==> config.mk <==
export PLATFORM = ihp-sg13g2
export DESIGN_NAME = rr_mux_arbiter_flat
export DESIGN_NICKNAME = d
export VERILOG_FILES = /design/src/rtl/rr_mux_arbiter_pkg.sv /design/src/rtl/rr_mux_arbiter_if.sv /design/src/rtl/rr_mux4.sv /design/src/rtl/rr_priority_pick.sv /design/src/rtl/rr_mux_arbiter.sv /design/src/flat_wrapper.sv
export SDC_FILE = /design/constraint.sdc
export NUM_CORES = 1
export LEC_CHECK = 0
export BUFFER_PORTS_ARGS = -buffer_cell sg13g2_buf_2
export CAP_MARGIN = 40
export CORE_MARGIN = 35
export CORE_UTILIZATION = 55
export CTS_BUF_LIST = sg13g2_buf_4 sg13g2_buf_8 sg13g2_buf_16
export DETAILED_ROUTE_END_ITERATION = 8
export GPL_TIMING_DRIVEN = 1
export PLACE_DENSITY = 0.91
export SETUP_SLACK_MARGIN = 0.2
export SLEW_MARGIN = 20
export SYNTH_ARGS = -nofsm -noshare
export SYNTH_HDL_FRONTEND = slang
export SYNTH_SLANG_ARGS = --single-unit
export TNS_END_PERCENT = 30
==> constraint.sdc <==
create_clock -name clk -period 2.8 [get_ports clk]
set_clock_uncertainty 0.1 [all_clocks]
set_input_delay 0.42 -clock clk [delete_from_list [all_inputs] [get_ports clk]]
set_output_delay 0.42 -clock clk [all_outputs]
set_load 0.01 [all_outputs]
==> src/rtl/rr_mux_arbiter_pkg.sv <==
// Shared types and defaults for the round-robin mux arbiter: FSM encoding,
// default parameters and the 2-bit requester index.
package rr_mux_arbiter_pkg;

  typedef enum logic {
    IDLE  = 1'b0,
    BURST = 1'b1
  } arb_state_e;

  localparam int DEF_WIDTH     = 4;
  localparam int DEF_BURST_LEN = 4;

  typedef logic [1:0] idx_t;

  function automatic logic [3:0] onehot4(idx_t idx);
    return 4'b0001 << idx;
  endfunction

endpackage

==> src/rtl/rr_mux_arbiter_if.sv <==
// Bundle of requester inputs and the arbitrated output port of rr_mux_arbiter.
interface rr_mux_arbiter_if #(
  parameter int WIDTH = rr_mux_arbiter_pkg::DEF_WIDTH
);
  import rr_mux_arbiter_pkg::*;

  // Output handshake: a beat moves when out_valid && out_ready at a rising
  // clk edge; while out_valid=1 and out_ready=0, y/sel/grant hold stable and
  // the beat is never withdrawn.
  logic [3:0]       req;
  logic [WIDTH-1:0] w0;
  logic [WIDTH-1:0] w1;
  logic [WIDTH-1:0] w2;
  logic [WIDTH-1:0] w3;
  logic             out_ready;
  idx_t             sel;
  logic [3:0]       grant;
  logic [WIDTH-1:0] y;
  logic             out_valid;
  arb_state_e       dbg_state;

  modport master (
    output req, w0, w1, w2, w3, out_ready,
    input  sel, grant, y, out_valid, dbg_state
  );

  modport slave (
    input  req, w0, w1, w2, w3, out_ready,
    output sel, grant, y, out_valid, dbg_state
  );

endinterface

==> src/rtl/rr_mux4.sv <==
// Plain 4-to-1 multiplexer, WIDTH bits per leg.
module rr_mux4 #(
  parameter int WIDTH = 4
) (
  input  logic [1:0]       sel_i,
  input  logic [WIDTH-1:0] d0_i,
  input  logic [WIDTH-1:0] d1_i,
  input  logic [WIDTH-1:0] d2_i,
  input  logic [WIDTH-1:0] d3_i,
  output logic [WIDTH-1:0] y_o
);

  always_comb begin
    y_o = d0_i;
    case (sel_i)
      2'd0:    y_o = d0_i;
      2'd1:    y_o = d1_i;
      2'd2:    y_o = d2_i;
      default: y_o = d3_i;
    endcase
  end

endmodule

==> src/rtl/rr_priority_pick.sv <==
// Combinational round-robin pick: first requester at or after ptr_i (mod 4).
module rr_priority_pick
  import rr_mux_arbiter_pkg::*;
(
  input  logic [3:0] req_i,
  input  idx_t       ptr_i,
  output idx_t       winner_o,
  output logic       any_req_o
);

  logic found;
  idx_t idx;

  always_comb begin
    winner_o  = '0;
    found     = 1'b0;
    idx       = '0;
    any_req_o = |req_i;
    for (int k = 0; k < 4; k++) begin
      idx = ptr_i + 2'(k);
      if (!found && req_i[idx]) begin
        winner_o = idx;
        found    = 1'b1;
      end
    end
  end

endmodule

==> src/rtl/rr_mux_arbiter.sv <==
// Round-robin arbiter sharing one 4:1 mux among four requesters; the grantee
// keeps the port for up to BURST_LEN accepted beats, then the grant rotates.
module rr_mux_arbiter
  import rr_mux_arbiter_pkg::*;
#(
  parameter int WIDTH     = DEF_WIDTH,
  parameter int BURST_LEN = DEF_BURST_LEN
) (
  input  logic            clk,
  input  logic            rst,
  rr_mux_arbiter_if.slave bus
);

  localparam logic [3:0] BL = 4'(BURST_LEN);

  arb_state_e       state_q, state_d;
  idx_t             ptr_q, ptr_d;
  idx_t             sel_q, sel_d;
  logic [3:0]       grant_q, grant_d;
  logic [WIDTH-1:0] y_q, y_d;
  logic             valid_q, valid_d;
  logic [3:0]       cnt_q, cnt_d;

  idx_t             winner;
  logic             any_req;
  idx_t             mux_sel;
  logic [WIDTH-1:0] mux_y;

  rr_priority_pick u_pick (
    .req_i     (bus.req),
    .ptr_i     (ptr_q),
    .winner_o  (winner),
    .any_req_o (any_req)
  );

  // While idle the mux already points at the upcoming winner so its word can
  // be captured on the same edge the grant starts.
  assign mux_sel = (state_q == IDLE) ? winner : sel_q;

  rr_mux4 #(.WIDTH(WIDTH)) u_mux (
    .sel_i (mux_sel),
    .d0_i  (bus.w0),
    .d1_i  (bus.w1),
    .d2_i  (bus.w2),
    .d3_i  (bus.w3),
    .y_o   (mux_y)
  );

  always_comb begin
    state_d = state_q;
    ptr_d   = ptr_q;
    sel_d   = sel_q;
    grant_d = grant_q;
    y_d     = y_q;
    valid_d = valid_q;
    cnt_d   = cnt_q;
    case (state_q)
      IDLE: begin
        if (any_req) begin
          state_d = BURST;
          sel_d   = winner;
          grant_d = onehot4(winner);
          y_d     = mux_y;
          valid_d = 1'b1;
          cnt_d   = 4'd1;
        end
      end
      BURST: begin
        if (bus.out_ready) begin
          if (bus.req[sel_q] && (cnt_q < BL)) begin
            y_d   = mux_y;
            cnt_d = cnt_q + 4'd1;
          end else begin
            // Served index drops to lowest priority for the next pick.
            state_d = IDLE;
            valid_d = 1'b0;
            grant_d = '0;
            ptr_d   = sel_q + 2'd1;
            cnt_d   = '0;
          end
        end
      end
      default: state_d = IDLE;
    endcase
  end

  always_ff @(posedge clk) begin
    if (rst) begin
      state_q <= IDLE;
      ptr_q   <= '0;
      sel_q   <= '0;
      grant_q <= '0;
      y_q     <= '0;
      valid_q <= 1'b0;
      cnt_q   <= '0;
    end else begin
      state_q <= state_d;
      ptr_q   <= ptr_d;
      sel_q   <= sel_d;
      grant_q <= grant_d;
      y_q     <= y_d;
      valid_q <= valid_d;
      cnt_q   <= cnt_d;
    end
  end

  assign bus.sel       = sel_q;
  assign bus.grant     = grant_q;
  assign bus.y         = y_q;
  assign bus.out_valid = valid_q;
  assign bus.dbg_state = state_q;

endmodule

==> src/flat_wrapper.sv <==
// flat-port wrapper written by rule: the top's interface ports become plain ports
module rr_mux_arbiter_flat import rr_mux_arbiter_pkg::*;
#(
  parameter int WIDTH     = DEF_WIDTH,
  parameter int BURST_LEN = DEF_BURST_LEN
)
  (clk, rst, bus_req, bus_w0, bus_w1, bus_w2, bus_w3, bus_out_ready, bus_sel, bus_grant, bus_y, bus_out_valid, bus_dbg_state);
  rr_mux_arbiter_if #(.WIDTH(WIDTH)) bus_i ();
  input  logic clk;
  input  logic rst;
  input wire logic [$bits(bus_i.req)-1:0] bus_req;
  input wire logic [$bits(bus_i.w0)-1:0] bus_w0;
  input wire logic [$bits(bus_i.w1)-1:0] bus_w1;
  input wire logic [$bits(bus_i.w2)-1:0] bus_w2;
  input wire logic [$bits(bus_i.w3)-1:0] bus_w3;
  input wire logic [$bits(bus_i.out_ready)-1:0] bus_out_ready;
  output wire logic [$bits(bus_i.sel)-1:0] bus_sel;
  output wire logic [$bits(bus_i.grant)-1:0] bus_grant;
  output wire logic [$bits(bus_i.y)-1:0] bus_y;
  output wire logic [$bits(bus_i.out_valid)-1:0] bus_out_valid;
  output wire logic [$bits(bus_i.dbg_state)-1:0] bus_dbg_state;
  assign bus_i.req = bus_req;
  assign bus_i.w0 = bus_w0;
  assign bus_i.w1 = bus_w1;
  assign bus_i.w2 = bus_w2;
  assign bus_i.w3 = bus_w3;
  assign bus_i.out_ready = bus_out_ready;
  assign bus_sel = bus_i.sel;
  assign bus_grant = bus_i.grant;
  assign bus_y = bus_i.y;
  assign bus_out_valid = bus_i.out_valid;
  assign bus_dbg_state = bus_i.dbg_state;
  rr_mux_arbiter #(.WIDTH(WIDTH), .BURST_LEN(BURST_LEN)) u_core (.clk(clk), .rst(rst), .bus(bus_i));
endmodule
==> results.toml, run 1 <==
[sta]
max_slew.worst_pin.slew_ns = 0.297
layout_setup_ws_ns = 1.25
setup-violations-final = 0
rsz0062_at_grt = "no"
drv_slew = 0
maxSlewHeadroom_pct = 88.2
fmax_ghz = 0.644
finalCriticalPeriod_ns = 1.55
period_share_pct = 55.4
drv_fanout = 0
worst_hold_slack_ns = 0.202
fin_setup_tns_ns = 0
finalHoldViolCount = 0

[floorplan]
nWellTaps = 0
core-area_sq_um = 3510
start_util_pct = 60.5
fp-row-count = 15
dieArea_sq_um = 17500
fp.dieW_um = 132
ios = 35
die-height_um = 132

[placement]
pre_cts_ws_ns = 1.08
dp_cells = 184
gp_congestion = 0.519
hpwl_um = 4290
io_buffers = 34
placed_cell_area_sq_um = 2520

[critical_path]
required_ns = 2.74
regToRegEndpoint = "u_core.bus.y[1]"
regToRegSetupSlack_ns = 1.34
r2r_cells = 7
reg2reg_from = "u_core.ptr_q[1]"
crit_fanout = 7
crit_arrival_ns = 1.50
worstSetupEndpointType = "register"
path_cells = "buf_2, nor2b_2, a221oi_1, nor2_2, buf_1, mux2_1, a21oi_1, a221oi_1"
start_kind = "input pin"
slowest_stage = "a221oi_1"
worst_path_largest_cell_delay_ns = 0.20
crit_type = "input pin to register"
crit_top_cell = "a221oi_1"

[cts]
post_cts_resized = 0
clock_path_buffers = 2
clock_sinks = 17
cts_tree = "done"
clkLatencyLatePin_ns = 0.19
holdBufCountCts = 0
post-cts-setup-buffer-count = 0
clkTransAtPathRegs_ns = 0.04
cts-root-buf = "buf_4"
cts_buffers = 5
h-tree-depth = 2

[power]
p_per_area_nw_per_um2 = 234
p_leak_nw = 71.2
power_mw = 0.610
peakVddDrop_v = 0.00283

[hold_path]
hp-class = "register to register"
hp-start = "u_core.bus.grant[0]"
min_to = "u_core.bus.grant[0]"
holdPathStages = 2

[detailed_routing]
drt_pre_antenna_iters = 4
vias = 1143
dr_wl_metal4_um = 206
drc = 0
dr_wl_metal3_um = 2180
routed_wl_um = 5060
top_layer = "Metal4"
drt-metal2-wl_um = 2670
wl_per_cell_um = 26.3
vias_per_cell = 5.95
drtIter0Drc = 123
antenna_left = 0

[layout]
fin_nets = 214
finalInstanceArea_sq_um = 2610
final_util_pct = 74.4
layout-drive-gt1-share_pct = 25.0
syn2layout_area_growth_pct = 22.9
antennaDiodeCount = 0
fillerInstances = 165
final_cells = 192

[synthesis]
seq_area_frac_synth_pct = 39.2
ys_seq_elements = 17
synth_area_sq_um = 2120
syn_inst = 135
ys_types = 33
postSynthAreaPerCell_sq_um = 15.7
yosys_warnings = 1

[run]
cap_violations = 0

[global_routing]
antenna_found_initial = 0
overflow = 0
first_global_vias = 1169
grtUsageTotal_pct = 3.91
grt_max_degree = 9
grt_pass1_wl_um = 7580

[run_status]
outcome = "complete, no violations"
[registers in the layout, summed over array words and instances, names as in the netlist]
name and flops:
u_core.bus.sel 2, u_core.bus.out_valid 1, u_core.bus.dbg_state 1, u_core.bus.y 4
u_core.ptr_q 2, u_core.bus.grant 4, u_core.cnt_q 3
[power breakdown]
part | switching (mW) | internal (mW)
clock | 0.0604 | 0.0688
sequential | 0.00965 | 0.352
combinational | 0.0620 | 0.0574
total | 0.132 | 0.478
[worst max-delay path by stage]
| stage | startpoint | end | slack [ns] | cells past startpoint |
|---|---|---|---|---|
| 2_1_floorplan | bus_req[2] | u_core.bus.y[3] | 1.37 | 7 |
| 3_3_place_gp | bus_req[2] | u_core.bus.y[1] | 1.13 | 8 |
| 3_5_place_dp | bus_req[2] | u_core.bus.y[3] | 1.08 | 8 |
| 4_1_cts | bus_req[2] | u_core.bus.y[3] | 1.27 | 8 |
| 5_1_grt | bus_req[2] | u_core.bus.y[3] | 1.19 | 8 |
| 6_report | bus_req[2] | u_core.bus.y[1] | 1.25 | 8 |
[area by class of cell]
type	instances	area, sq um	share of cell area, %
Inverter	6	32.7	1.25
Tie cell	17	123	4.73
Timing Repair Buffer	41	359	13.8
Clock buffer	5	72.6	2.78
Sequential cell	17	833	31.9
Clock inverter	3	16.3	0.625
Multi-Input combinational cell	103	1170	45.0
[critical path: cells and delay by family]
| kind | cells | cell delay [ns] |
|---|---|---|
| and+or+nand+nor | 2 | 0.23 |
| AOI/OAI and AO/OA | 3 | 0.42 |
| buffers and inverters | 2 | 0.26 |
| muxes | 1 | 0.16 |
[routing by layer]
metal	global-route usage, %	vias to the layer above
Metal1	-	593
Metal2	9.62	510
Metal3	6.20	40
Metal4	0.202	0
Metal5	0	-
[synthesized netlist by cell type]
library cell | instances | area [sq um]
nor2_1 | 10 | 72.6
xnor2_1 | 1 | 14.5
nand3_1 | 3 | 27.2
nand2b_2 | 2 | 29.0
buf_2 | 2 | 18.1
nand4_1 | 1 | 10.9
and3_1 | 1 | 12.7
or2_1 | 1 | 9.07
and2_1 | 1 | 9.07
nor4_2 | 1 | 21.8
tiehi | 1 | 7.26
nand3b_1 | 1 | 12.7
nor2_2 | 2 | 21.8
o21ai_1 | 7 | 63.5
mux2_1 | 6 | 109
xor2_1 | 1 | 14.5
dfrbpq_1 | 17 | 833
nor4_1 | 1 | 10.9
a22oi_1 | 4 | 43.4
nand2b_1 | 5 | 45.4
buf_8 | 1 | 23.6
inv_1 | 6 | 32.7
nor2b_2 | 3 | 38.1
nand2_1 | 14 | 102
nor3_1 | 5 | 45.4
a21oi_1 | 13 | 118
a21o_2 | 1 | 14.5
nor2b_1 | 7 | 63.5
buf_1 | 5 | 36.3
a221oi_1 | 6 | 87.1
a21o_1 | 1 | 12.7
or3_1 | 1 | 12.7
mux4_1 | 4 | 152
[logic make-up after synthesis]
family | count (synthesis) | share of synthesized area, %
compound gates | 32 | 16.0
xor+xnor | 2 | 1.37
buf+inv | 14 | 5.21
flops | 17 | 39.2
mux | 10 | 12.3
other cells | 1 | 0.342
simple gates | 59 | 25.6
[cells in the final DEF (no fill, tap or decap), types with 3 or more instances in the layout]
cell      count
nand3_1       3
buf_1         7
o21ai_1       7
nor2b_2       3
nor2_1       10
nand2_1      14
mux2_1        6
a22oi_1       4
buf_4         5
a221oi_1      6
nor2b_1       7
buf_2        34
inv_1         9
nor3_1        5
dfrbpq_1     17
mux4_1        4
tiehi        17
a21oi_1      13
nand2b_1      5
(Power assumes the default switching activity.)
==> run 2: changes to the inputs <==
Settings changed: CORE_UTILIZATION 55 to 53, PLACE_DENSITY 0.91 to 0.88.
Clock period 2.8 ns to 1.6 ns, I/O delays scaled along.
==> run 2 against run 1 <==
  * Sequential share of layout area fell by 0.76 points
  * Flip-flop and latch count stayed put
  * Register-to-register slack got worse by 1.1 ns
  * Largest cell class unchanged
  * Clock-buffer cell count stayed put
  * Cell count grew 3.1%
  * Highest routed layer unchanged
  * Setup slack worse by 0.99 ns
  * Global-route usage grew 0.16 points
  * Critical path depth shrank 3
  * Combinational power increased by 86%
  * Total power rose by 77%
  * Routed wire length increased by 4.7%
  * Critical endpoint is now u_core.bus.y[3]
==> results.toml, run 2 (synthesized netlist as in run 1, its figures left out) <==
[run_status]
outcome = "complete, no violations"

[critical_path]
worst_path_largest_cell_delay_ns = 0.26
start_kind = "register"
worstSetupEndpointType = "register"
crit_fanout = 8
slowest_stage = "mux4_1"
crit_type = "register to register"
crit_arrival_ns = 1.31
path_cells = "buf_1, buf_1, mux4_1, a221oi_1, a221oi_1"
required_ns = 1.57

[cts]
clock_sinks = 17
cts_tree = "done"
clkTransAtPathRegs_ns = 0.04
clkLatencyLatePin_ns = 0.19
cts-root-buf = "buf_4"
clock_path_buffers = 2
cts_buffers = 5
h-tree-depth = 2
holdBufCountCts = 0

[sta]
maxSlewHeadroom_pct = 89.3
layout_setup_ws_ns = 0.255
fin_setup_tns_ns = 0
worst_hold_slack_ns = 0.0895
fmax_ghz = 0.744
finalCriticalPeriod_ns = 1.34
drv_fanout = 0
setup-violations-final = 0
max_slew.worst_pin.slew_ns = 0.268
period_share_pct = 84.1
finalHoldViolCount = 0
drv_slew = 0
rsz0062_at_grt = "yes"

[detailed_routing]
drc = 0
drt-metal2-wl_um = 2780
dr_wl_metal3_um = 2220
vias_per_cell = 5.90
dr_wl_metal4_um = 291
antenna_left = 0
drt_pre_antenna_iters = 4
wl_per_cell_um = 26.7
vias = 1169
routed_wl_um = 5290
drtIter0Drc = 68
top_layer = "Metal4"

[power]
p_per_area_nw_per_um2 = 403
p_leak_nw = 85.6
power_mw = 1.08
peakVddDrop_v = 0.00431

[layout]
finalInstanceArea_sq_um = 2670
fin_nets = 220
final_cell_mix = "buf_2, dfrbpq_1, tiehi"
syn2layout_area_growth_pct = 25.9
layout-drive-gt1-share_pct = 25.3
final_cells = 198
final_util_pct = 70.3
fillerInstances = 178
layout_commonest_cell = "buf_2"
antennaDiodeCount = 0

[floorplan]
ios = 35
dieArea_sq_um = 17800
fp.dieW_um = 133
fp-row-count = 16
core-area_sq_um = 3800
nWellTaps = 0
die-height_um = 133
start_util_pct = 55.9

[global_routing]
grt_pass1_wl_um = 8090
grt_max_degree = 9
grtUsageTotal_pct = 4.07
overflow = 0
antenna_found_initial = 0
first_global_vias = 1186

[placement]
io_buffers = 34
pre_cts_ws_ns = 0.0807
gp_congestion = 0.520
hpwl_um = 4420
dp_cells = 186
placed_cell_area_sq_um = 2550

[run]
cap_violations = 0

[hold_path]
hp-class = "input pin to register"
[run 2: layout make-up]
cell class | instances | area [sq um] | share of cell area, %
Timing Repair Buffer | 47 | 419 | 15.7
Sequential cell | 17 | 833 | 31.1
Clock buffer | 5 | 72.6 | 2.71
Inverter | 6 | 32.7 | 1.22
Multi-Input combinational cell | 103 | 1180 | 44.0
Tie cell | 17 | 123 | 4.61
Clock inverter | 3 | 16.3 | 0.611
[run 2: worst paths after layout]
kind,startpoint,end,slack [ns],depth (start not counted)
worst max register to register,u_core.bus.sel[0],u_core.bus.y[3],0.26,5
worst min-delay path,rst,u_core.bus.grant[1],0.09,2
worst max-delay path,u_core.bus.sel[0],u_core.bus.y[3],0.26,5
worst min register to register,u_core.bus.y[3],u_core.bus.y[3],0.20,2
[run 2: routing by layer]
layer	global-route usage, %	vias up
Metal1	-	605
Metal2	10.6	514
Metal3	6.18	50
Metal4	0	0
Metal5	0	-
[run 2: worst max-delay path, delay by kind of cell, from the launching register on]
family          cells  cell delay (ns)
flops               1             0.21
mux                 1             0.26
compound gates      2             0.23
buf+inv             2             0.43
[run 2: what timing repair did]
action	4_1_cts	5_1_grt
setup buffers	4	0
gates resized for setup	0	1
endpoints found under the setup margin	2	5
gates cloned	0	0
pin swaps	2	1
[run 2: where the power goes]
group	total [mW]	switching (mW)	internal, mW
Clock	0.226	0.106	0.120
Combinational	0.221	0.112	0.108
Sequential	0.632	0.0163	0.615
==> run 3: changes to the inputs <==
Settings changed: CORE_UTILIZATION 53 to 48, PLACE_DENSITY 0.88 to 0.85.
Clock period 1.6 ns to 1.1 ns, I/O delays scaled along.
==> run 3 against run 2 <==
  * The flow now finishes with violations (negative setup slack)
  * Total power grew 53%
  * Setup slack lost 0.41 ns
  * Routed wire length grew 9.9%
  * Worst hold slack lost 0.029 ns
  * Critical path depth grew 2
  * Combinational power grew 78%
  * Register-to-register slack lost 0.41 ns
  * Die area grew 4.9%
  * Non-clock buffer count grew 29
  * Utilization grew 5.4 points
  * Largest power group unchanged
==> results.toml, run 3 (synthesized netlist as in run 1, its figures left out) <==
[placement]
io_buffers = 34
hpwl_um = 4700
placed_cell_area_sq_um = 2790
gp_congestion = 0.542

[global_routing]
antenna_found_initial = 0
grt_use_metal3_pct = 6.88
overflow = 0
grt_max_degree = 9
first_global_vias = 1300
grt_use_metal2_pct = 10.4
grtUsageTotal_pct = 4.26
grt_util_metal4_pct = 0.197
grt-busiest-layer = "Metal2"
grt_pass1_wl_um = 8600

[layout]
antennaDiodeCount = 0
fin_nets = 249
final_cell_mix = "buf_2, buf_1, tiehi"
layout-drive-gt1-share_pct = 36.1
final_util_pct = 75.7
layout_commonest_cell = "buf_2"
syn2layout_area_growth_pct = 42.8
finalInstanceArea_sq_um = 3030
fillerInstances = 181

[detailed_routing]
antenna_left = 0
dr_wl_metal4_um = 341
routed_wl_um = 5820
drc = 0
dr_wl_metal3_um = 2550
vias = 1289
wl_per_cell_um = 25.6
vias_per_cell = 5.68
drtIter0Drc = 85
drt_pre_antenna_iters = 4
drt-metal2-wl_um = 2930

[floorplan]
ios = 35
core-area_sq_um = 4010
fp.dieW_um = 137
fp-row-count = 16
die-height_um = 137
nWellTaps = 0
dieArea_sq_um = 18600
start_util_pct = 53.0

[critical_path]
path_cells = "buf_2, nand2b_1, a21oi_1, or3_1, nor2_2, a21oi_1, a221oi_1"
path_delay_family = "simple AND/OR/NAND/NOR gates"
crit_arrival_ns = 1.20
worstSetupEndpointType = "register"
crit_type = "register to register"
worst_path_largest_cell_delay_ns = 0.22
regToRegEndpoint = "u_core.bus.y[0]"
reg2reg_from = "u_core.ptr_q[1]"
start_kind = "register"
crit_fanout = 5
regToRegSetupSlack_ns = -0.15
crit_top_cell = "a21oi_1"
required_ns = 1.05
r2r_cells = 7
cp_num_buf_inv = 1
slowest_stage = "or3_1"

[sta]
maxSlewHeadroom_pct = 93.5
fin_setup_tns_ns = -1.22
rsz0062_at_grt = "yes"
setup-violations-final = 14
drv_fanout = 0
period_share_pct = 114
drv_slew = 0
finalCriticalPeriod_ns = 1.25
layout_setup_ws_ns = -0.151
finalHoldViolCount = 0
fmax_ghz = 0.799
max_slew.worst_pin.slew_ns = 0.163

[cts]
h-tree-depth = 2
clock_sinks = 17
clkLatencyLatePin_ns = 0.19
clkTransAtPathRegs_ns = 0.04
cts_buffers = 5
cts-root-buf = "buf_4"
clock_path_buffers = 2
cts_tree = "done"

[power]
peakVddDrop_v = 0.00507
p_leak_nw = 81.0
p_per_area_nw_per_um2 = 542

[hold_path]
hp-start = "rst"
holdPathStages = 2
min_to = "u_core.bus.grant[0]"
hp-class = "input pin to register"

[run]
cap_violations = 0

[run_status]
violations = "negative setup slack"
outcome = "finished, violations left"
run 3: cell count changes in the layout (fill, tap and decap cells not counted), moves of 4 or more:
cell	change
buf_1	+13
dfrbpq_1	-5
buf_2	+11
a21oi_1	-4
a21oi_2	+4
dfrbpq_2	+5
run 3: power by group:
part	switching, mW	internal [mW]	total, mW
clock network	0.156	0.175	0.332
registers	0.0210	0.899	0.920
logic	0.191	0.203	0.394
run 3: per-layer routing:
layer / share of wire (%) / vias up
Metal4: 5.9 / 0
Metal5: 0 / -
Metal3: 44 / 61
Metal1: - / 662
Metal2: 50 / 566
run 3: what timing repair did:
item                                    CTS  global route
resized for setup                         9            13
endpoints found under the setup margin   20            20
setup buffers                             3             1
hold buffers                              0             0
pin swaps                                11            12
run 3: cell type report:
type	count	area, sq um	share of cell area, %
clock inverters	3	16.3	0.538
flip-flops and latches	17	842	27.8
multi-input cells	103	1240	41.0
clock buffers	5	72.6	2.39
tie cells	17	123	4.07
repair buffers	76	704	23.2
inverters	6	32.7	1.08
run 3: worst reg2reg max path: stages, from the launching register on:
cell      delay [ns]
dfrbpq_2        0.20
buf_2           0.09
nand2b_1        0.08
a21oi_1         0.07
or3_1           0.22
nor2_2          0.13
a21oi_1         0.09
a221oi_1        0.14
run 3: how the worst max path moves through the flow:
stage / from / endpoint / slack (ns) / cells past startpoint
6_report: u_core.ptr_q[1] / u_core.bus.y[0] / -0.15 / 7
3_3_place_gp: bus_req[2] / u_core.bus.y[1] / -0.14 / 7
3_5_place_dp: bus_req[2] / u_core.bus.y[1] / -0.23 / 7
4_1_cts: u_core.ptr_q[1] / u_core.bus.y[1] / -0.16 / 7
5_1_grt: u_core.ptr_q[1] / u_core.bus.y[2] / -0.21 / 8
2_1_floorplan: u_core.ptr_q[1] / u_core.bus.y[1] / -0.08 / 7
run 3: metrics by stage:
stage	cells	setup WS (ns)	hold slack, ns	power [mW]
after global placement	215	-0.144	0.187	1.27
final	227	-0.151	0.0607	1.65
after detailed placement	215	-0.234	0.185	1.28
after CTS	226	-0.161	0.0423	1.64
after floorplan	151	-0.0753	0.191	1.14
after global routing	227	-0.213	0.0612	1.71
